===== config.mk =====
export PLATFORM = asap7
export DESIGN_NAME = dino_jump_ctrl_flat
export DESIGN_NICKNAME = d
export VERILOG_FILES = /design/src/rtl/dino_jump_if.sv /design/src/rtl/dino_jump_ctrl.sv /design/src/flat_wrapper.sv
export SDC_FILE = /design/constraint.sdc
export NUM_CORES = 1
export LEC_CHECK = 0
export BUFFER_PORTS_ARGS = -buffer_cell BUFx4_ASAP7_75t_R
export CORE_MARGIN = 1.5
export CORE_UTILIZATION = 61
export CORNER = TC
export CTS_CLUSTER_DIAMETER = 30
export CTS_CLUSTER_SIZE = 12
export DETAILED_ROUTE_END_ITERATION = 7
export PLACE_DENSITY = 0.89
export SYNTH_ARGS = -nofsm -noshare
export SYNTH_HDL_FRONTEND = slang
export SYNTH_SLANG_ARGS = --single-unit

===== constraint.sdc =====
# times in ps, capacitances in fF
create_clock -name clk -period 570 [get_ports clk]
set_clock_uncertainty 15 [all_clocks]
set_input_delay 57 -clock clk [delete_from_list [all_inputs] [get_ports clk]]
set_output_delay 57 -clock clk [all_outputs]
set_load 10 [all_outputs]

===== src/rtl/dino_jump_if.sv =====
// dino_jump_if - signal bundle between the game-control environment and the
// dino vertical-motion controller.
//   frame_tick : one-cycle pulse per video frame
//   game_run   : 1 = game active, 0 = everything frozen
//   jump_btn   : debounced jump button (level)
//   collide    : collision flag (level)
//   restart    : one-cycle pulse that leaves DEAD
//   pos        : sprite bottom row (screen y)
//   state      : GROUND=0, RISE=1, FALL=2, DEAD=3
//   airborne   : state is RISE or FALL
//   dead       : state is DEAD
//   landed     : one-cycle pulse on touchdown
// master = environment side (drives controls), slave = controller side.
interface dino_jump_if;
  logic       frame_tick;
  logic       game_run;
  logic       jump_btn;
  logic       collide;
  logic       restart;
  logic [8:0] pos;
  logic [1:0] state;
  logic       airborne;
  logic       dead;
  logic       landed;

  modport master (
    output frame_tick, game_run, jump_btn, collide, restart,
    input  pos, state, airborne, dead, landed
  );

  modport slave (
    input  frame_tick, game_run, jump_btn, collide, restart,
    output pos, state, airborne, dead, landed
  );
endinterface


===== src/rtl/dino_jump_ctrl.sv =====
// dino_jump_ctrl - per-frame vertical-motion controller for the dino sprite.
// Turns jump presses into a ground/rise/fall/dead trajectory with integer
// gravity and drives the sprite bottom row. Motion advances once per
// frame_tick; all outputs are registered.
// Ports:
//   clk  : system clock
//   rst  : synchronous, active-high reset
//   bus  : dino_jump_if.slave (controls in, pos/state/flags out)
module dino_jump_ctrl #(
  parameter int GROUND_Y = 300,
  parameter int MIN_Y    = 100,
  parameter int JUMP_V0  = 12,
  parameter int SHORT_V  = 4,
  parameter int GRAVITY  = 1,
  parameter int MAX_FALL = 15
) (
  input  logic          clk,
  input  logic          rst,
  dino_jump_if.slave    bus
);

  typedef enum logic [1:0] {
    ST_GROUND = 2'd0,
    ST_RISE   = 2'd1,
    ST_FALL   = 2'd2,
    ST_DEAD   = 2'd3
  } state_e;

  localparam logic [8:0] GROUND_Y_W = 9'(GROUND_Y);
  localparam logic [9:0] GROUND_Y_X = 10'(GROUND_Y);
  localparam logic [8:0] MIN_Y_W    = 9'(MIN_Y);
  localparam logic [5:0] JUMP_V0_W  = 6'(JUMP_V0);
  localparam logic [5:0] SHORT_V_W  = 6'(SHORT_V);
  localparam logic [5:0] GRAVITY_W  = 6'(GRAVITY);
  localparam logic [5:0] MAX_FALL_W = 6'(MAX_FALL);

  state_e     state_q, state_d;
  logic [8:0] pos_q, pos_d;
  logic [5:0] vel_q, vel_d;
  logic       jump_req_q, jump_req_d;
  logic       btn_q, btn_d;
  logic       landed_q, landed_d;
  logic       airborne_q, airborne_d;
  logic       dead_q, dead_d;

  logic              btn_edge_s;
  logic [5:0]        v_eff_s;
  logic signed [9:0] rise_pos_s;
  logic [6:0]        fall_sum_s;
  logic [5:0]        vn_s;
  logic [9:0]        fall_pos_s;

  // Releasing the button caps the rise speed, giving variable jump height.
  assign btn_edge_s = bus.jump_btn & ~btn_q;
  assign v_eff_s    = (!bus.jump_btn && (vel_q > SHORT_V_W)) ? SHORT_V_W : vel_q;
  // 10-bit arithmetic so the ceiling/floor clamps see the true result.
  assign rise_pos_s = $signed({1'b0, pos_q}) - $signed({4'b0000, v_eff_s});
  assign fall_sum_s = {1'b0, vel_q} + {1'b0, GRAVITY_W};
  assign vn_s       = (fall_sum_s > {1'b0, MAX_FALL_W}) ? MAX_FALL_W : fall_sum_s[5:0];
  assign fall_pos_s = {1'b0, pos_q} + {4'b0000, vn_s};

  // State register: all controller state and registered outputs.
  always_ff @(posedge clk) begin
    if (rst) begin
      state_q    <= ST_GROUND;
      pos_q      <= GROUND_Y_W;
      vel_q      <= 6'd0;
      jump_req_q <= 1'b0;
      btn_q      <= 1'b0;
      landed_q   <= 1'b0;
      airborne_q <= 1'b0;
      dead_q     <= 1'b0;
    end else begin
      state_q    <= state_d;
      pos_q      <= pos_d;
      vel_q      <= vel_d;
      jump_req_q <= jump_req_d;
      btn_q      <= btn_d;
      landed_q   <= landed_d;
      airborne_q <= airborne_d;
      dead_q     <= dead_d;
    end
  end

  // Next-state logic: freeze, death/restart, launch and per-frame motion.
  always_comb begin
    state_d    = state_q;
    pos_d      = pos_q;
    vel_d      = vel_q;
    jump_req_d = jump_req_q;
    btn_d      = btn_q;
    landed_d   = 1'b0;
    if (!bus.game_run) begin
      // Frozen: nothing moves and no button edge is latched.
      btn_d = btn_q;
    end else if (state_q == ST_DEAD) begin
      btn_d = bus.jump_btn;
      // restart beats a same-cycle collide.
      if (bus.restart) begin
        state_d    = ST_GROUND;
        pos_d      = GROUND_Y_W;
        vel_d      = 6'd0;
        jump_req_d = 1'b0;
      end else begin
        state_d = ST_DEAD;
      end
    end else if (bus.collide) begin
      // Collision beats a same-cycle tick: no motion update.
      btn_d      = bus.jump_btn;
      state_d    = ST_DEAD;
      jump_req_d = 1'b0;
    end else begin
      btn_d = bus.jump_btn;
      case (state_q)
        ST_GROUND: begin
          if (bus.frame_tick && jump_req_q) begin
            // Launch tick: position unchanged, speed loaded.
            state_d    = ST_RISE;
            vel_d      = JUMP_V0_W;
            jump_req_d = 1'b0;
          end else if (btn_edge_s) begin
            jump_req_d = 1'b1;
          end else begin
            jump_req_d = jump_req_q;
          end
        end
        ST_RISE: begin
          if (bus.frame_tick) begin
            if (rise_pos_s < $signed({1'b0, MIN_Y_W})) begin
              pos_d   = MIN_Y_W;
              vel_d   = 6'd0;
              state_d = ST_FALL;
            end else begin
              pos_d = rise_pos_s[8:0];
              if (v_eff_s <= GRAVITY_W) begin
                vel_d   = 6'd0;
                state_d = ST_FALL;
              end else begin
                vel_d = v_eff_s - GRAVITY_W;
              end
            end
          end else begin
            state_d = ST_RISE;
          end
        end
        ST_FALL: begin
          if (bus.frame_tick) begin
            if (fall_pos_s >= GROUND_Y_X) begin
              pos_d    = GROUND_Y_W;
              vel_d    = 6'd0;
              state_d  = ST_GROUND;
              landed_d = 1'b1;
            end else begin
              pos_d = fall_pos_s[8:0];
              vel_d = vn_s;
            end
          end else begin
            state_d = ST_FALL;
          end
        end
        default: begin
          state_d = state_q;
        end
      endcase
    end
  end

  // Output decode from the next state so the flags register alongside it.
  always_comb begin
    airborne_d = (state_d == ST_RISE) || (state_d == ST_FALL);
    dead_d     = (state_d == ST_DEAD);
  end

  assign bus.pos      = pos_q;
  assign bus.state    = state_q;
  assign bus.airborne = airborne_q;
  assign bus.dead     = dead_q;
  assign bus.landed   = landed_q;

endmodule

===== src/flat_wrapper.sv =====
// flat-port wrapper written by rule: the top's interface ports become plain ports
module dino_jump_ctrl_flat 
#(
  parameter int GROUND_Y = 300,
  parameter int MIN_Y    = 100,
  parameter int JUMP_V0  = 12,
  parameter int SHORT_V  = 4,
  parameter int GRAVITY  = 1,
  parameter int MAX_FALL = 15
)
  (clk, rst, bus_frame_tick, bus_game_run, bus_jump_btn, bus_collide, bus_restart, bus_pos, bus_state, bus_airborne, bus_dead, bus_landed);
  dino_jump_if bus_i ();
  input  logic clk;
  input  logic rst;
  input wire logic [$bits(bus_i.frame_tick)-1:0] bus_frame_tick;
  input wire logic [$bits(bus_i.game_run)-1:0] bus_game_run;
  input wire logic [$bits(bus_i.jump_btn)-1:0] bus_jump_btn;
  input wire logic [$bits(bus_i.collide)-1:0] bus_collide;
  input wire logic [$bits(bus_i.restart)-1:0] bus_restart;
  output wire logic [$bits(bus_i.pos)-1:0] bus_pos;
  output wire logic [$bits(bus_i.state)-1:0] bus_state;
  output wire logic [$bits(bus_i.airborne)-1:0] bus_airborne;
  output wire logic [$bits(bus_i.dead)-1:0] bus_dead;
  output wire logic [$bits(bus_i.landed)-1:0] bus_landed;
  assign bus_i.frame_tick = bus_frame_tick;
  assign bus_i.game_run = bus_game_run;
  assign bus_i.jump_btn = bus_jump_btn;
  assign bus_i.collide = bus_collide;
  assign bus_i.restart = bus_restart;
  assign bus_pos = bus_i.pos;
  assign bus_state = bus_i.state;
  assign bus_airborne = bus_i.airborne;
  assign bus_dead = bus_i.dead;
  assign bus_landed = bus_i.landed;
  dino_jump_ctrl #(.GROUND_Y(GROUND_Y), .MIN_Y(MIN_Y), .JUMP_V0(JUMP_V0), .SHORT_V(SHORT_V), .GRAVITY(GRAVITY), .MAX_FALL(MAX_FALL)) u_core (.clk(clk), .rst(rst), .bus(bus_i));
endmodule

===== asap7_excerpts/config.mk =====
# From asap7/config.mk (excerpt)
# The design's config.mk overrides what is set with ?=.
export DONT_USE_CELLS          = *x1p*_ASAP7* *xp*_ASAP7*
export DONT_USE_CELLS          += SDF* ICG*
export PLACE_DENSITY ?= 0.60
export MIN_ROUTING_LAYER       ?= M2
export MIN_CLK_ROUTING_LAYER   ?= M4
export MAX_ROUTING_LAYER       ?= M7

===== asap7_excerpts/tech.lef =====
# From asap7/lef/asap7_tech_1x_201209.lef (excerpt)
LAYER M2
  TYPE ROUTING ;
  DIRECTION HORIZONTAL ;
  WIDTH 0.018 ;
  PITCH 0.045 0.036 ;
END M2
LAYER M3
  TYPE ROUTING ;
  DIRECTION VERTICAL ;
  PITCH 0.036 ;
  WIDTH 0.018 ;
END M3
LAYER M4
  TYPE ROUTING ;
  DIRECTION HORIZONTAL ;
  PITCH 0.048 ;
  WIDTH 0.024 ;
END M4
LAYER M5
  TYPE ROUTING ;
  DIRECTION VERTICAL ;
  PITCH 0.048 ;
  WIDTH 0.024 ;
END M5
LAYER M6
  TYPE ROUTING ;
  DIRECTION HORIZONTAL ;
  PITCH 0.064 ;
  WIDTH 0.032 ;
END M6
LAYER M7
  TYPE ROUTING ;
  DIRECTION VERTICAL ;
  PITCH 0.064 ;
  WIDTH 0.032 ;
  TYPE ROUTING ;
  DIRECTION VERTICAL ;
END M7
# From asap7/lef/asap7sc7p5t_28_R_1x_220121a.lef (excerpt)
SITE asap7sc7p5t
  CLASS CORE ;
  SIZE 0.054 BY 0.270 ;
END asap7sc7p5t

===== asap7_excerpts/setRC.tcl =====
# From asap7/setRC.tcl (excerpt)
# kohm/um and fF/um, for estimates until the routed wires are extracted.
set_layer_rc -layer M2 -resistance 4.62311E-02 -capacitance 1.84542E-01
set_layer_rc -layer M3 -resistance 3.63251E-02 -capacitance 1.53955E-01
set_layer_rc -layer M4 -resistance 2.03083E-02 -capacitance 1.89434E-01
set_layer_rc -layer M5 -resistance 1.93005E-02 -capacitance 1.71593E-01
set_layer_rc -layer M6 -resistance 1.18619E-02 -capacitance 1.76146E-01
set_layer_rc -layer M7 -resistance 1.25311E-02 -capacitance 1.47030E-01
set_wire_rc -signal -resistance 3.23151E-02 -capacitance 1.73323E-01
set_wire_rc -clock -resistance 5.13971E-02 -capacitance 1.44549E-01

===== asap7_excerpts/cells.lib =====
/* Excerpt of the cell library that the flow read, with its values unchanged. It holds, for a
   selection of cell families, the type with the most total area after synthesis of the first run.
   Some cells of the worst setup path after synthesis of the first run are included. Some of that
   path's arcs have their delay table, with only the index points near the path's slews and loads.
   Of an arc's conditions, only those that set its delay on the path are kept. The other tables are
   samples, cut to their first index points. Units and nominal conditions, the same in each file,
   are given once. Other cells, attributes and tables are omitted. */
/* asap7/lib/NLDM/asap7sc7p5t_AO_RVT_TT_nldm_211120.lib.gz */
library (asap7sc7p5t_AO_RVT_TT_nldm_211120) {
  delay_model : table_lookup;
  capacitive_load_unit (1,ff);
  leakage_power_unit : "1pW";
  time_unit : "1ps";
  voltage_unit : "1V";
  input_threshold_pct_fall : 50;
  input_threshold_pct_rise : 50;
  nom_temperature : 25;
  nom_voltage : 0.7;
  output_threshold_pct_fall : 50;
  output_threshold_pct_rise : 50;
  slew_lower_threshold_pct_fall : 10;
  slew_lower_threshold_pct_rise : 10;
  slew_upper_threshold_pct_fall : 90;
  slew_upper_threshold_pct_rise : 90;
  operating_conditions (PVT_0P7V_25C) {
    process : 1;
    temperature : 25;
    voltage : 0.7;
  }
  lu_table_template (delay_template_7x7_x1) {
    variable_1 : input_net_transition;
    variable_2 : total_output_net_capacitance;
  }
  cell (AO21x1_ASAP7_75t_R) {
    area : 0.08748;
    leakage_power () {
      value : 121.333;
    }
    pin (Y) {
      direction : output;
      function : "(A1 * A2) + (B)";
      max_capacitance : 46.08;
    }
    pin (A1) {
      direction : input;
      capacitance : 0.556025;
    }
    pin (A2) {
      direction : input;
      capacitance : 0.57002;
    }
    pin (B) {
      direction : input;
      capacitance : 0.570737;
    }
  }
  cell (AO31x2_ASAP7_75t_R) {
    area : 0.23328;
    pin (Y) {
      direction : output;
      function : "(A1 * A2 * A3) + (B)";
      max_capacitance : 92.16;
      timing () {
        related_pin : "A3";
        timing_sense : positive_unate;
        timing_type : combinational;
        cell_rise (delay_template_7x7_x1) {
          index_1 ("10, 20, 40");
          index_2 ("2.88, 5.76");
          values ( \
            "25.9296, 32.2834", \
            "27.6689, 34.0401", \
            "30.5884, 37.028" \
          );
        }
      }
    }
    pin (A1) {
      direction : input;
      capacitance : 1.10756;
    }
    pin (A2) {
      direction : input;
      capacitance : 1.03094;
    }
    pin (A3) {
      direction : input;
      capacitance : 1.02065;
    }
    pin (B) {
      direction : input;
      capacitance : 0.911775;
    }
  }
}
/* asap7/lib/NLDM/asap7sc7p5t_INVBUF_RVT_TT_nldm_220122.lib.gz */
library (asap7sc7p5t_INVBUF_RVT_TT_nldm_211120) {
  lu_table_template (delay_template_7x7_x1) {
    variable_1 : input_net_transition;
    variable_2 : total_output_net_capacitance;
  }
  cell (INVx1_ASAP7_75t_R) {
    area : 0.04374;
    pin (Y) {
      direction : output;
      function : "!A";
      max_capacitance : 46.08;
      timing () {
        related_pin : "A";
        timing_sense : negative_unate;
        timing_type : combinational;
        cell_fall (delay_template_7x7_x1) {
          index_1 ("40, 80, 160");
          index_2 ("11.52, 23.04");
          values ( \
            "53.655, 90.7296", \
            "68.0362, 105.158", \
            "92.1292, 134.491" \
          );
        }
      }
    }
    pin (A) {
      direction : input;
      capacitance : 0.619928;
    }
  }
}
/* asap7/lib/NLDM/asap7sc7p5t_OA_RVT_TT_nldm_211120.lib.gz */
library (asap7sc7p5t_OA_RVT_TT_nldm_211120) {
  lu_table_template (delay_template_7x7_x1) {
    variable_1 : input_net_transition;
    variable_2 : total_output_net_capacitance;
  }
  cell (OA31x2_ASAP7_75t_R) {
    area : 0.2187;
    pin (Y) {
      direction : output;
      function : "(A1 * B1) + (A2 * B1) + (A3 * B1)";
      max_capacitance : 92.16;
      timing () {
        related_pin : "A1";
        timing_sense : positive_unate;
        timing_type : combinational;
        cell_rise (delay_template_7x7_x1) {
          index_1 ("10, 20");
          index_2 ("1.44, 2.88");
          values ( \
            "29.1432, 33.15", \
            "32.2112, 36.2225" \
          );
        }
      }
    }
    pin (A1) {
      direction : input;
      capacitance : 0.881756;
    }
    pin (A2) {
      direction : input;
      capacitance : 0.886317;
    }
    pin (A3) {
      direction : input;
      capacitance : 1.06364;
    }
    pin (B1) {
      direction : input;
      capacitance : 0.5018;
    }
  }
}
/* asap7/lib/NLDM/asap7sc7p5t_SEQ_RVT_TT_nldm_220123.lib */
library (asap7sc7p5t_SEQ_RVT_TT_nldm_220123) {
  power_lut_template (passive_power_template_7x1) {
    variable_1 : input_transition_time;
  }
  cell (DFFHQNx1_ASAP7_75t_R) {
    area : 0.2916;
    leakage_power () {
      value : 229.737;
    }
    pin (QN) {
      direction : output;
      function : "IQN";
      max_capacitance : 46.08;
    }
    pin (CLK) {
      direction : input;
      capacitance : 0.474736;
      internal_power () {
        when : "(!D * !QN)";
        fall_power (passive_power_template_7x1) {
          index_1 ("5, 10");
          values ( \
            "0.573837, 0.570405" \
          );
        }
      }
    }
    pin (D) {
      direction : input;
      capacitance : 0.558822;
    }
    ff (IQN,IQNN) {
      clocked_on : "CLK";
      next_state : "!D";
    }
  }
}
/* asap7/lib/NLDM/asap7sc7p5t_SIMPLE_RVT_TT_nldm_211120.lib.gz */
library (asap7sc7p5t_SIMPLE_RVT_TT_nldm_211120) {
  lu_table_template (delay_template_7x7_x1) {
    variable_1 : input_net_transition;
    variable_2 : total_output_net_capacitance;
  }
  cell (AND2x2_ASAP7_75t_R) {
    area : 0.08748;
    pin (Y) {
      direction : output;
      function : "(A * B)";
      max_capacitance : 92.16;
      timing () {
        related_pin : "B";
        timing_sense : positive_unate;
        timing_type : combinational;
        cell_rise (delay_template_7x7_x1) {
          index_1 ("10, 20");
          index_2 ("1.44, 2.88");
          values ( \
            "21.042, 24.6474", \
            "24.0901, 27.6689" \
          );
        }
      }
    }
    pin (A) {
      direction : input;
      capacitance : 0.483326;
    }
    pin (B) {
      direction : input;
      capacitance : 0.526322;
    }
  }
  cell (XNOR2x2_ASAP7_75t_R) {
    area : 0.16038;
    leakage_power () {
      value : 236.537;
    }
    pin (Y) {
      direction : output;
      function : "(A * B) + (!A * !B)";
      max_capacitance : 92.16;
      timing () {
        related_pin : "B";
        timing_sense : negative_unate;
        timing_type : combinational;
        when : "!A";
        cell_fall (delay_template_7x7_x1) {
          index_1 ("10, 20");
          index_2 ("2.88, 5.76");
          values ( \
            "39.2336, 45.1802", \
            "41.883, 47.8217" \
          );
        }
      }
    }
    pin (A) {
      direction : input;
      capacitance : 0.972655;
    }
    pin (B) {
      direction : input;
      capacitance : 0.940348;
    }
  }
}

Word-level counts from Yosys, hierarchy flattened
Cells that the tools add are included.
{"block": "totals", "in_bits": 7, "ff_bits": 22}
{"block": "classes", "add_sub_neg": 4, "n_reduce_logical": 13, "muxes": 38, "bitwise": 5, "eq_ne": 11, "n_lt_le_gt_ge": 5}
{"op": "$mux 6", "n": 11}
{"op": "$mux 9", "n": 7}
{"op": "$mux 2", "n": 10}
{"op": "$pmux 6 s3", "n": 1}
{"op": "$pmux 9 s2", "n": 1}
{"op": "$add 9x6->10", "n": 1}
{"op": "$ge 10x9->1 const B", "n": 1}
{"op": "$lt 10x8->1 const B", "n": 1}
{"op": "$sub 9x6->10", "n": 1}
{"op": "$eq 2x2->1 const B", "n": 4}
{"op": "$reduce_bool 4->1", "n": 2}
{"op": "$add 6x1->7 const B", "n": 1}
{"op": "$gt 7x4->1 const B", "n": 1}
{"op": "$mux 1", "n": 7}
{"op": "$reduce_and 7->1", "n": 1}
{"op": "$gt 6x3->1 const B", "n": 1}
{"op": "$le 6x1->1 const B", "n": 1}
{"op": "$ne 3x2->1 const B", "n": 2}
{"op": "$pmux 2 s3", "n": 1}
{"op": "$reduce_and 6->1", "n": 1}
{"op": "$reduce_bool 3->1", "n": 2}
{"op": "$reduce_or 6->1", "n": 1}
{"op": "$sub 6x1->6 const B", "n": 1}
{"op": "$eq 2x1->1 const B", "n": 2}
{"op": "other kinds (10)", "n": 14}

Logic depth before layout (Yosys ltp)
Gate-level depths: netlist of the first run.
{"block": "depth", "ltp_word": 13, "ltp_mapped": 15, "mapped_depth_nobuf": 13}

Worst setup path after synthesis of the first run
No wires, ideal clock.
{"block": "synth_path", "path_kind": "reg-to-reg", "start": "register u_core.pos_q[0] (netlist: u_core.bus.pos[0])", "end": "register u_core.vel_q[2]", "path_slack_ps": 59.6, "arrival_time_ps": 475.3, "setup_ps": 20.1, "n_path_buf": 0, "synth_period_minus_slack_ps": 510.4, "path_stages_with_launch": 13, "path_cell_list": "DFFHQNx1 -> INVx1 -> OR3x1 -> FAx1 -> AO32x1 -> AND2x2 -> OA31x2 -> XNOR2x2 -> AOI21x1 -> AO31x2 -> AND4x2 -> AO221x1 -> OA211x2"}
{"block": "synth_between", "elab_chain_len": 7, "elab_cells_between_ends": 11, "cone_classes": "add/sub: 2; order compare: 2; mux: 7"}
{"element": "start, declared", "line_no": "dino_jump_ctrl.sv:38", "text": "logic [8:0] pos_q, pos_d;"}
{"element": "start signal, assigned", "line_no": "dino_jump_ctrl.sv:75", "text": "pos_q <= pos_d;"}
{"element": "$add 9x6->10 or $sub 9x6->10 (tied branches)", "line_no": "dino_jump_ctrl.sv:60, dino_jump_ctrl.sv:57"}
{"element": "$ge 10x9->1 or $lt 10x8->1 (tied branches)", "line_no": "dino_jump_ctrl.sv:148, dino_jump_ctrl.sv:129"}
{"element": "$mux 6 (on tied branches)", "line_no": "dino_jump_ctrl.sv:148, dino_jump_ctrl.sv:129"}
{"element": "$mux 6 (on tied branches)", "line_no": "dino_jump_ctrl.sv:147, dino_jump_ctrl.sv:128"}
{"element": "$pmux 6 s3 *", "line_no": "dino_jump_ctrl.sv:114", "text": "case (state_q)"}
{"element": "$mux 6 *", "line_no": "dino_jump_ctrl.sv:107", "text": "end else if (bus.collide) begin"}
{"element": "$mux 6 *", "line_no": "dino_jump_ctrl.sv:96", "text": "end else if (state_q == ST_DEAD) begin"}
{"element": "end signal, assigned", "line_no": "dino_jump_ctrl.sv:76", "text": "vel_q <= vel_d;"}
{"element": "end, declared", "line_no": "dino_jump_ctrl.sv:39", "text": "logic [5:0] vel_q, vel_d;"}
Every way passes the cells marked *; elsewhere a longest branch is shown, timed or not. The select of a mux whose other input is x is not followed.
A chain may end at the register's enable or synchronous reset.

Final worst setup path of the first run
{"block": "layout_path", "start": "register u_core.vel_q[4]", "end": "register u_core.vel_q[2]"}
{"block": "layout_between", "elab_chain_len": 10, "elab_cells_between_ends": 20, "cone_classes": "add/sub: 4; order compare: 5; mux: 10; reduce/logical: 1"}
{"element": "$add 6x1->7 or $gt 6x3->1 (tied branches)", "line_no": "dino_jump_ctrl.sv:58, dino_jump_ctrl.sv:55"}
{"element": "$gt 7x4->1 or $logic_and 1x1->1 (tied branches)", "line_no": "dino_jump_ctrl.sv:59, dino_jump_ctrl.sv:55"}
{"element": "$mux 6 (on tied branches)", "line_no": "dino_jump_ctrl.sv:59, dino_jump_ctrl.sv:55"}
{"element": "$add 9x6->10 (tied with other cells)", "line_no": "dino_jump_ctrl.sv:60", "text": "assign fall_pos_s = {1'b0, pos_q} + {4'b0000, vn_s};"}
{"element": "$ge 10x9->1 (tied with other cells)", "line_no": "dino_jump_ctrl.sv:148", "text": "if (fall_pos_s >= GROUND_Y_X) begin"}
{"element": "$mux 6 (on tied branches)", "line_no": "dino_jump_ctrl.sv:148, dino_jump_ctrl.sv:129"}
{"element": "$mux 6 (on tied branches)", "line_no": "dino_jump_ctrl.sv:147, dino_jump_ctrl.sv:128"}
{"element": "$pmux 6 s3 *", "line_no": "dino_jump_ctrl.sv:114"}
{"element": "$mux 6 *", "line_no": "dino_jump_ctrl.sv:107"}
{"element": "$mux 6 *", "line_no": "dino_jump_ctrl.sv:96"}
Marked as above.

The excerpt's cells in the synthesized netlist of the first run
{"lib_cell": "DFFHQNx1", "n": 22, "area_um2": 6.415}
{"lib_cell": "XNOR2x2", "n": 13, "area_um2": 2.085}
{"lib_cell": "AO21x1", "n": 23, "area_um2": 2.012}
{"lib_cell": "AND2x2", "n": 19, "area_um2": 1.662}
{"lib_cell": "INVx1", "n": 38, "area_um2": 1.662}
{"lib_cell": "AO31x2", "n": 4, "area_um2": 0.933}
{"lib_cell": "OA31x2", "n": 3, "area_um2": 0.656}
{"lib_cell": "other types (38)", "n": 189, "area_um2": 21.389}
{"lib_cell": "all cells", "n": 311, "area_um2": 36.814}

Worst setup path after synthesis of the first run, arc by arc
No wires, ideal clock.
{"block": "synth_launch", "path_kind": "reg-to-reg", "launch_clk_at_ps": 0.0}
{"lib_cell": "DFFHQNx1", "arc": "CLK -> QN", "edges": "rise -> rise", "input_slew_ps": 0.0, "load_cap_fF": 3.83, "cell_delay_ps": 62.3}
{"lib_cell": "INVx1", "arc": "A -> Y", "edges": "rise -> fall", "input_slew_ps": 44.9, "load_cap_fF": 12.02, "cell_delay_ps": 57.0}
{"lib_cell": "OR3x1", "arc": "B -> Y", "edges": "fall -> fall", "input_slew_ps": 84.6, "load_cap_fF": 1.49, "cell_delay_ps": 46.8}
{"lib_cell": "FAx1", "arc": "CI -> CON", "edges": "fall -> rise", "input_slew_ps": 18.9, "load_cap_fF": 1.80, "cell_delay_ps": 31.5}
{"lib_cell": "AO32x1", "arc": "B1 -> Y", "edges": "rise -> rise", "input_slew_ps": 65.1, "load_cap_fF": 0.53, "cell_delay_ps": 36.8}
{"lib_cell": "AND2x2", "arc": "B -> Y", "edges": "rise -> rise", "input_slew_ps": 14.1, "load_cap_fF": 2.80, "cell_delay_ps": 25.7}
{"lib_cell": "OA31x2", "arc": "A1 -> Y", "edges": "rise -> rise", "input_slew_ps": 17.6, "load_cap_fF": 0.94, "cell_delay_ps": 30.1}
{"lib_cell": "XNOR2x2", "arc": "B -> Y", "edges": "rise -> fall", "input_slew_ps": 11.5, "load_cap_fF": 2.95, "cell_delay_ps": 39.8}
{"lib_cell": "AOI21x1", "arc": "B -> Y", "edges": "fall -> rise", "input_slew_ps": 18.6, "load_cap_fF": 1.02, "cell_delay_ps": 15.7}
{"lib_cell": "AO31x2", "arc": "A3 -> Y", "edges": "rise -> rise", "input_slew_ps": 18.7, "load_cap_fF": 3.70, "cell_delay_ps": 29.3}
{"lib_cell": "AND4x2", "arc": "C -> Y", "edges": "rise -> rise", "input_slew_ps": 22.9, "load_cap_fF": 2.88, "cell_delay_ps": 43.6}
{"lib_cell": "AO221x1", "arc": "A1 -> Y", "edges": "rise -> rise", "input_slew_ps": 25.4, "load_cap_fF": 0.39, "cell_delay_ps": 30.9}
{"lib_cell": "OA211x2", "arc": "B -> Y", "edges": "rise -> rise", "input_slew_ps": 11.0, "load_cap_fF": 0.56, "cell_delay_ps": 25.9}
{"block": "synth_capture", "arrival_time_ps": 475.3, "required_time_ps": 534.9, "path_slack_ps": 59.6}

==> impl_metrics.tcl, run 1 <==
set metrics [dict create \
    postRouteAntennaNets 0 \
    min_period_ps 525 \
    cts-root-buf "BUFx2" \
    syn_to_final_growth_pct 7.48 \
    hp-class "in2reg" \
    yosysWarnings 1 \
    vias_per_cell 7.86 \
    yosysTopAreaCell "DFFHQNx1" \
    rsz0062_at_grt "false" \
    status "finished clean" \
    synthArstFlopShare 0 \
    avgSynthCellArea_um2 0.118 \
    p_leak_nw 40.2 \
    hold_viol_final 0 \
    cts_resized 0 \
    die_w_um 10.8 \
    gp_congestion 0.582 \
    cts_buffers 3 \
    ys_seq_elements 22 \
    multi_input_area_um2 26.9 \
    stdcell_count 379 \
    max_slew_margin 0.636 \
    crit_start "u_core.vel_q[4]" \
    post_dp_cell_area_um2 39.3 \
    worstPathRequired_ps 598 \
    power_density_nw_per_um2 3130 \
    start_kind "register" \
    port_buffers 20 \
    setup_viol 0 \
    gr-total-overflow 0 \
    ctsLongestPathBuffers 2 \
    dr.pass1.iters 4 \
    synth_top_flop_cell "DFFHQNx1" \
    wl_per_cell_um 2.07 \
    synthTopCellsByArea "DFFHQNx1 17%, XNOR2x2 5.7%, AO21x1 5.5%" \
    cts_setup_buffers 0 \
    grt_pass1_vias 2692 \
    slew_viol_final 0 \
    netlist_instances 311 \
    place_inst 375 \
    design_area_um2 39.6 \
    grt_pass1_wl_mm 1.28 \
    tightest_slew_ps 117 \
    crit_arrival_ps 553 \
    fin_nets 333 \
    fmax_ghz 1.91 \
    clkSinkCount 22 \
    synth_most_common_cell "INVx1" \
    first_iter_violations 115 \
    cp_max_fo 8 \
    seq_area_frac_synth 0.174 \
    syn_area_um2 36.8 \
    max-vdd-ir-drop_v 0.00102 \
    num_vias 2980 \
    worstReg2RegStart "u_core.vel_q[4]" \
    die_h_um 10.8 \
    cts_tree "built" \
    yosysTopAreaCellShare 0.174 \
    cts-htree-levels 1 \
    nFillCells 304 \
    regArea_um2 6.42 \
    synthTopCellsByCount "38 x INVx1, 23 x AO21x1, 22 x DFFHQNx1" \
    ios 21 \
    ys_types 45 \
    drc 0 \
    cp-end-kind "register" \
    finalSetupTns_ps 0 \
    clk_pin_slew_ps 43 \
    std_cell_rows 28 \
    grt_usage 0.0844 \
    postCtsHoldBufs 0 \
    worst-setup-path-type "reg2reg" \
    hpwl_um 618 \
    die_area_um2 116 \
    cap_violations 0 \
    grt_max_degree 18 \
    drive_gt1_frac 0.384 \
    hp-start "rst" \
    fp.coreArea_um2 58.4 \
    syn-num-nets 320 \
    period_share 0.921 \
    start_util 0.631 \
    num_antenna_cells 0 \
    wl_um 786 \
    insertion_delay_ps 51 \
]
## critical path: stages, from the launching register on
cell      delay (ps)
DFFHQNx1          75
AND3x4            39
AOI21x1           23
OR3x1             38
FAx1              34
AO32x1            36
AND2x2            26
OA31x2            31
XNOR2x2           40
AOI21x1           16
AO31x2            33
AND4x2            48
AO221x1           33
OA211x2           26
## per-layer routing
| layer | up-vias | wire [um] | GRT usage |
|---|---|---|---|
| M1 | 1143 | - | - |
| M2 | 1588 | 275 | 0.192 |
| M3 | 220 | 407 | 0.182 |
| M4 | 29 | 83 | 0.0153 |
| M5 | 0 | 20 | 0.0151 |
| M6 | 0 | 0 | 0 |
| M7 | - | 0 | 0 |
## metrics by stage
stage                     total power (W)  setup slack (ps)  hold slack (ps)  utilization
after CTS                        0.000124              48.9             8.71        0.678
after global routing             0.000128              33.5             8.19        0.678
after detailed placement         0.000103              49.4             54.6        0.673
final                            0.000124              45.1             9.27        0.678
after floorplan                 0.0000973              59.6             51.6            -
after global placement           0.000103              58.2             54.4        0.673
## cell usage in the layout, fill, tap and decap left out, types with 5 or more instances in the layout
cell type and n:
AO21x1 23, AND3x1 13, INVx1 38, OR2x2 11, XNOR2x2 13, BUFx3 6, BUFx4 20, DFFHQNx1 22
AO22x1 7, AO221x1 8, OA211x2 16, AO32x1 11, AOI211x1 5, OA21x2 13, NAND2x1 18, OAI21x1 6
OR3x1 10, AND2x2 19, NOR2x1 11
## cell families (layout without fill, tap and decap cells)
group	Yosys count	count (layout)	share of synthesized area
AOI/OAI and AO/OA	111	111	0.384
buffers and inverters	58	70	0.0958
and+or+nand+nor	100	100	0.257
adders and majority gates	3	3	0.0147
DFF	22	22	0.174
xor gates and xnor gates	17	17	0.0745
## power by group
part / switching [W] / total, W / internal, W / leakage [nW]
sequential: 0.00000262 / 0.0000503 / 0.0000476 / 4.84
clock: 0.0000160 / 0.0000222 / 0.00000624 / 0.281
combinational: 0.0000280 / 0.0000516 / 0.0000236 / 35.1
## cell type report
type	instances	share of cell area
Clock buffer	3	0.00553
Multi-Input combinational cell	231	0.679
Clock inverter	1	0.00184
Tap cell	56	0.0413
Sequential cell	22	0.162
Inverter	40	0.0453
Timing Repair Buffer	26	0.0648
## flip-flops by register name, indices dropped and copies added, names as in the netlist
| register | cells |
|---|---|
| u_core.bus.state | 2 |
| u_core.bus.landed | 1 |
| u_core.bus.pos | 9 |
| u_core.vel_q | 6 |
| u_core.bus.airborne | 1 |
| u_core.bus.dead | 1 |
| u_core.btn_q | 1 |
| u_core.jump_req_q | 1 |
## final timing paths
kind,end,slack (ps),depth (start not counted)
max,u_core.vel_q[2],45,13
min reg2reg,u_core.jump_req_q,53,2
max reg2reg,u_core.vel_q[2],45,13
min,u_core.bus.pos[1],9,2
No activity file was read; power rests on OpenSTA's default activity.
==> run 2, diff against run 1 <==
--- a/config.mk
+++ b/config.mk
@@ -7,12 +7,13 @@
 export LEC_CHECK = 0
 export BUFFER_PORTS_ARGS = -buffer_cell BUFx4_ASAP7_75t_R
 export CORE_MARGIN = 1.5
-export CORE_UTILIZATION = 61
+export CORE_UTILIZATION = 55
 export CORNER = TC
 export CTS_CLUSTER_DIAMETER = 30
 export CTS_CLUSTER_SIZE = 12
 export DETAILED_ROUTE_END_ITERATION = 7
-export PLACE_DENSITY = 0.89
+export PLACE_DENSITY = 0.86
+export SLEW_MARGIN = 20
 export SYNTH_ARGS = -nofsm -noshare
 export SYNTH_HDL_FRONTEND = slang
 export SYNTH_SLANG_ARGS = --single-unit
==> constraint.sdc (replaced) <==
# times in ps, capacitances in fF
create_clock -name clk -period 470 [get_ports clk]
set_clock_uncertainty 15 [all_clocks]
set_input_delay 47 -clock clk [delete_from_list [all_inputs] [get_ports clk]]
set_output_delay 47 -clock clk [all_outputs]
set_load 10 [all_outputs]
==> impl_metrics.tcl, run 2 (synthesis results as in run 1) <==
set metrics [dict create \
    status "finished, violations left" \
    violations "negative setup slack" \
    cts_buffers 3 \
    worstReg2RegStart "u_core.vel_q[3]" \
    p_comb_frac 0.447 \
    setup_viol 11 \
    worstPathRequired_ps 506 \
    fin_nets 374 \
    p_leak_nw 48.5 \
    seq_power_share 0.384 \
    crit_slowest_cell "DFFHQNx1" \
    stdcell_count 422 \
    wl_um 865 \
    m2Wirelength_um 264 \
    rsz0062_at_grt "true" \
    p_clk_frac 0.169 \
    fp.coreArea_um2 63.8 \
    tightest_slew_ps 107 \
    insertion_delay_ps 52 \
    start_kind "register" \
    grt_max_degree 17 \
    gr-total-overflow 0 \
    vias_per_cell 7.70 \
    grt_pass1_vias 2986 \
    r2r-end "u_core.bus.pos[0]" \
    nFillCells 319 \
    crit_arrival_ps 521 \
    hold_depth 2 \
    die_area_um2 125 \
    reg2reg_slack_ps -14 \
    reg2regPathDepth 14 \
    dr.pass1.iters 4 \
    slew_viol_final 0 \
    hold_path_end "u_core.bus.pos[4]" \
    num_vias 3249 \
    grt_pass1_wl_mm 1.37 \
    port_buffers 20 \
    cp_max_fo 5 \
    largest_register_ffs 9 \
    power_density_nw_per_um2 3610 \
    slowest_delay_ps 67 \
    cp-end-kind "register" \
    wl_m4_um 101 \
    cap_violations 0 \
    cts_tree "built" \
    final_cell_mix "44 x BUFx3, 36 x INVx1, 23 x AO21x1" \
    die_w_um 11.2 \
    ctsLongestPathBuffers 2 \
    drc 0 \
    setup_ws_ps -14.1 \
    syn_to_final_growth_pct 18.0 \
    path_cells "BUFx3, OR3x1, NAND3x1, AND2x2, FAx1, BUFx3, AO221x1, AO32x1, OR3x1, AO31x2, AND2x4, AO32x1, OR2x2, AO33x2" \
    fmax_ghz 2.07 \
    clk_pin_slew_ps 38 \
    min_period_ps 484 \
    die_h_um 11.2 \
    max_slew_margin 0.666 \
    start_util 0.577 \
    hp-start "rst" \
    period_share 1.03 \
    first_iter_violations 123 \
    design_area_um2 43.4 \
    wl_m3_um 470 \
    ios 21 \
    clkSinkCount 22 \
    switchingPower_w 0.0000577 \
    gp_congestion 0.572 \
    hold_viol_final 0 \
    hp-class "in2reg" \
    multi_input_area_um2 27.0 \
    swShare 0.368 \
    wl_per_cell_um 2.05 \
    grt_usage 0.0827 \
    drive_gt1_frac 0.467 \
    p_int_w 0.0000990 \
    num_antenna_cells 0 \
    place_inst 407 \
    std_cell_rows 29 \
    worst-setup-path-type "reg2reg" \
    regArea_um2 6.42 \
    postRouteAntennaNets 0 \
    holdWs_ps 2.76 \
    layout_commonest_cell "BUFx3" \
    post_dp_cell_area_um2 42.1 \
    max-vdd-ir-drop_v 0.00142 \
    hpwl_um 693 \
    cts-htree-levels 1 \
    cts-root-buf "BUFx2" \
]
[run 2: changes by cell type in the layout (fill, tap and decap cells not counted), moves of 2 or more]
cell | previous run | this run
AO22x1 | 7 | 5
AO22x2 | 0 | 2
BUFx3 | 6 | 44
BUFx6f | 0 | 2
INVx1 | 38 | 36
INVx2 | 1 | 3
[run 2: worst max-delay path by stage]
stage	startpoint	to	slack [ps]	cells past startpoint
4_1_cts	u_core.vel_q[3]	u_core.vel_q[0]	-7	13
3_5_place_dp	u_core.vel_q[3]	u_core.vel_q[0]	-16	13
2_1_floorplan	u_core.vel_q[3]	u_core.vel_q[0]	-31	13
5_1_grt	u_core.vel_q[4]	u_core.vel_q[2]	-22	13
6_report	u_core.vel_q[3]	u_core.bus.pos[0]	-14	14
3_3_place_gp	u_core.vel_q[5]	u_core.vel_q[2]	-13	13
[run 2: critical path, delay by kind of cell, from the launching register on]
kind	cells	cell delay (ps)
DFF	1	67
adders and majority gates	1	24
AOI/OAI and AO/OA	5	163
buffers and inverters	2	54
and+or+nand+nor	6	160
[run 2: layout make-up]
cell class                      count  share of cell area
Multi-Input combinational cell    232               0.622
Sequential cell                    22               0.148
Timing Repair Buffer               66               0.142
Inverter                           40              0.0419
Tap cell                           58              0.0389
Clock buffer                        3             0.00503
Clock inverter                      1             0.00168
[run 2: routing by layer]
layer,vias up,global-route usage,part of all wire
M1,1226,-,-
M2,1716,0.170,0.31
M3,277,0.190,0.54
M4,30,0.0165,0.12
M5,0,0.0173,0.032
M6,0,0,0
M7,-,0,0
[run 2: what timing repair did]
item | CTS | global route
pin swaps | 6 | 13
cloned | 0 | 1
gates resized for setup | 0 | 3
hold buffers | 0 | 0
setup buffers | 6 | 4
setup endpoints to repair | 10 | 16
[run 2: power groups by stage]
stage	sequential [W]	combinational, W	clock (W)
4_1_cts	0.0000602	0.0000682	0.0000264
5_1_grt	0.0000604	0.0000727	0.0000278
2_1_floorplan	0.0000613	0.0000570	0
3_5_place_dp	0.0000628	0.0000667	0
6_report	0.0000603	0.0000701	0.0000264
3_3_place_gp	0.0000627	0.0000660	0
[run 2: metrics by stage]
stage / TNS (ps) / worst slack, ps / utilization / total power (W)
2_1_floorplan: -190 / -30.6 / - / 0.000118
3_3_place_gp: -56.5 / -12.8 / 0.660 / 0.000129
3_5_place_dp: -83.2 / -15.6 / 0.660 / 0.000129
4_1_cts: -33.6 / -7.47 / 0.672 / 0.000155
5_1_grt: -200 / -22.1 / 0.681 / 0.000161
6_report: -80.1 / -14.1 / 0.681 / 0.000157
==> run 3, diff against run 2 <==
--- a/config.mk
+++ b/config.mk
@@ -7,12 +7,12 @@
 export LEC_CHECK = 0
 export BUFFER_PORTS_ARGS = -buffer_cell BUFx4_ASAP7_75t_R
 export CORE_MARGIN = 1.5
-export CORE_UTILIZATION = 55
+export CORE_UTILIZATION = 40
 export CORNER = TC
 export CTS_CLUSTER_DIAMETER = 30
 export CTS_CLUSTER_SIZE = 12
 export DETAILED_ROUTE_END_ITERATION = 7
-export PLACE_DENSITY = 0.86
+export PLACE_DENSITY = 0.68
 export SLEW_MARGIN = 20
 export SYNTH_ARGS = -nofsm -noshare
 export SYNTH_HDL_FRONTEND = slang
==> impl_metrics.tcl, run 3 (synthesis results as in run 1) <==
set metrics [dict create \
    layout_commonest_cell "BUFx3" \
    hp-class "in2reg" \
    fin_nets 367 \
    gr-total-overflow 0 \
    violations "negative setup slack" \
    cap_violations 0 \
    min_period_ps 474 \
    hold_viol_final 0 \
    clkSinkCount 22 \
    clk_pin_slew_ps 45 \
    fmax_ghz 2.11 \
    worstPathRequired_ps 497 \
    design_area_um2 43.0 \
    slowest_delay_ps 68 \
    syn_to_final_growth_pct 16.9 \
    grt_pass1_wl_mm 1.37 \
    period_share 1.01 \
    p_leak_nw 46.5 \
    hpwl_um 682 \
    post_dp_cell_area_um2 42.0 \
    cts-root-buf "BUFx2" \
    ios 21 \
    grt_usage 0.0635 \
    cts_tree "built" \
    final_cell_mix "38 x BUFx3, 36 x INVx1, 23 x AO21x1" \
    setup_viol 6 \
    dr.pass1.iters 3 \
    gp_congestion 0.546 \
    cts_buffers 3 \
    std_cell_rows 35 \
    start_kind "register" \
    cpMostUsedCell "AOI21x1" \
    status "finished, violations left" \
    cts-htree-levels 1 \
    wl_m4_um 63 \
    rsz0062_at_grt "true" \
    max_slew_margin 0.657 \
    wl_um 838 \
    crit_arrival_ps 501 \
    grt_pass1_vias 2828 \
    die_h_um 12.6 \
    wl_per_cell_um 1.96 \
    tightest_slew_ps 110 \
    drive_gt1_frac 0.451 \
    setup_ws_ps -3.84 \
    slew_viol_final 0 \
    num_antenna_cells 0 \
    cp_num_buf_inv 0 \
    max-vdd-ir-drop_v 0.00106 \
    m2Wirelength_um 328 \
    crit_slowest_cell "DFFHQNx1" \
    postRouteAntennaNets 0 \
    cp_max_fo 6 \
    largest_register_ffs 9 \
    worst_path_dominant_cell_family "compound AO/OA/AOI/OAI gates" \
    insertion_delay_ps 52 \
    first_iter_violations 92 \
    num_vias 3066 \
    grt_max_degree 17 \
    dpl_worst_slack_ps -10.6 \
    drc 0 \
    vias_per_cell 7.18 \
    cp-end-kind "register" \
    top_layer "M5" \
    die_w_um 12.6 \
    fp.coreArea_um2 90.3 \
    power_density_nw_per_um2 3610 \
    start_util 0.408 \
    die_area_um2 159 \
    ctsLongestPathBuffers 2 \
    port_buffers 20 \
    worst-setup-path-type "reg2reg" \
    wl_m3_um 436 \
    nFillCells 486 \
    path_cells "AO21x1, AOI21x1, OR3x1, FAx1, AO32x1, AND2x4, OA31x2, XNOR2x2, AOI21x1, AO31x2, AND4x2, AO221x1, OA211x2" \
]
[run 3: final timing paths]
kind	cells past startpoint	slack, ps	start	endpoint
max reg2reg	13	-4	u_core.vel_q[1]	u_core.vel_q[2]
min	2	11	bus_game_run	u_core.bus.landed
min reg2reg	2	53	u_core.jump_req_q	u_core.jump_req_q
max	13	-4	u_core.vel_q[1]	u_core.vel_q[2]
[run 3: per-layer routing]
layer | track usage | up-vias
M1 | - | 1212
M5 | 0.00631 | 0
M2 | 0.148 | 1690
M4 | 0.0111 | 13
M6 | 0 | 0
M3 | 0.138 | 151
M7 | 0 | -
[run 3: repair_timing]
action / in CTS / in global routing
resized for setup: 1 / 1
setup buffers: 3 / 3
gates cloned: 0 / 0
hold buffers: 2 / 0
pin swaps: 4 / 0
hold endpoints to repair: 1 / 0
setup endpoints to repair: 7 / 14
[run 3: worst register-to-register path: stages, from the launching register on]
cell and delay (ps):
DFFHQNx1 68, AO21x1 26, AOI21x1 16, OR3x1 34, FAx1 35, AO32x1 36
AND2x4 23, OA31x2 26, XNOR2x2 38, AOI21x1 16, AO31x2 25, AND4x2 48
AO221x1 34, OA211x2 27
[run 3: cell type report]
type	count	area [um^2]	area share
clock buffers	3	0.219	0.00508
clock inverters	1	0.0729	0.00169
inverters	40	1.82	0.0424
multi-input cells	231	26.9	0.626
flip-flops and latches	22	6.42	0.149
well taps	70	2.04	0.0474
repair buffers	60	5.51	0.128
[run 3: where the power goes]
| part | leakage, nW | switching [W] | internal [W] | total [W] |
|---|---|---|---|---|
| combinational | 41.4 | 0.0000361 | 0.0000330 | 0.0000691 |
| clock | 0.281 | 0.0000190 | 0.00000756 | 0.0000266 |
| sequential | 4.84 | 0.00000204 | 0.0000578 | 0.0000598 |
[run 3: metrics by stage]
step	instances	setup TNS [ps]	total power [W]	hold slack (ps)	util
floorplan	311	-190	0.000118	51.6	-
global placement	415	-47.6	0.000130	54.3	0.465
detailed placement	415	-41.6	0.000130	54.0	0.465
CTS	424	-6.39	0.000155	11.7	0.473
global route	427	-133	0.000160	11.7	0.476
finish	427	-14.2	0.000156	11.3	0.476
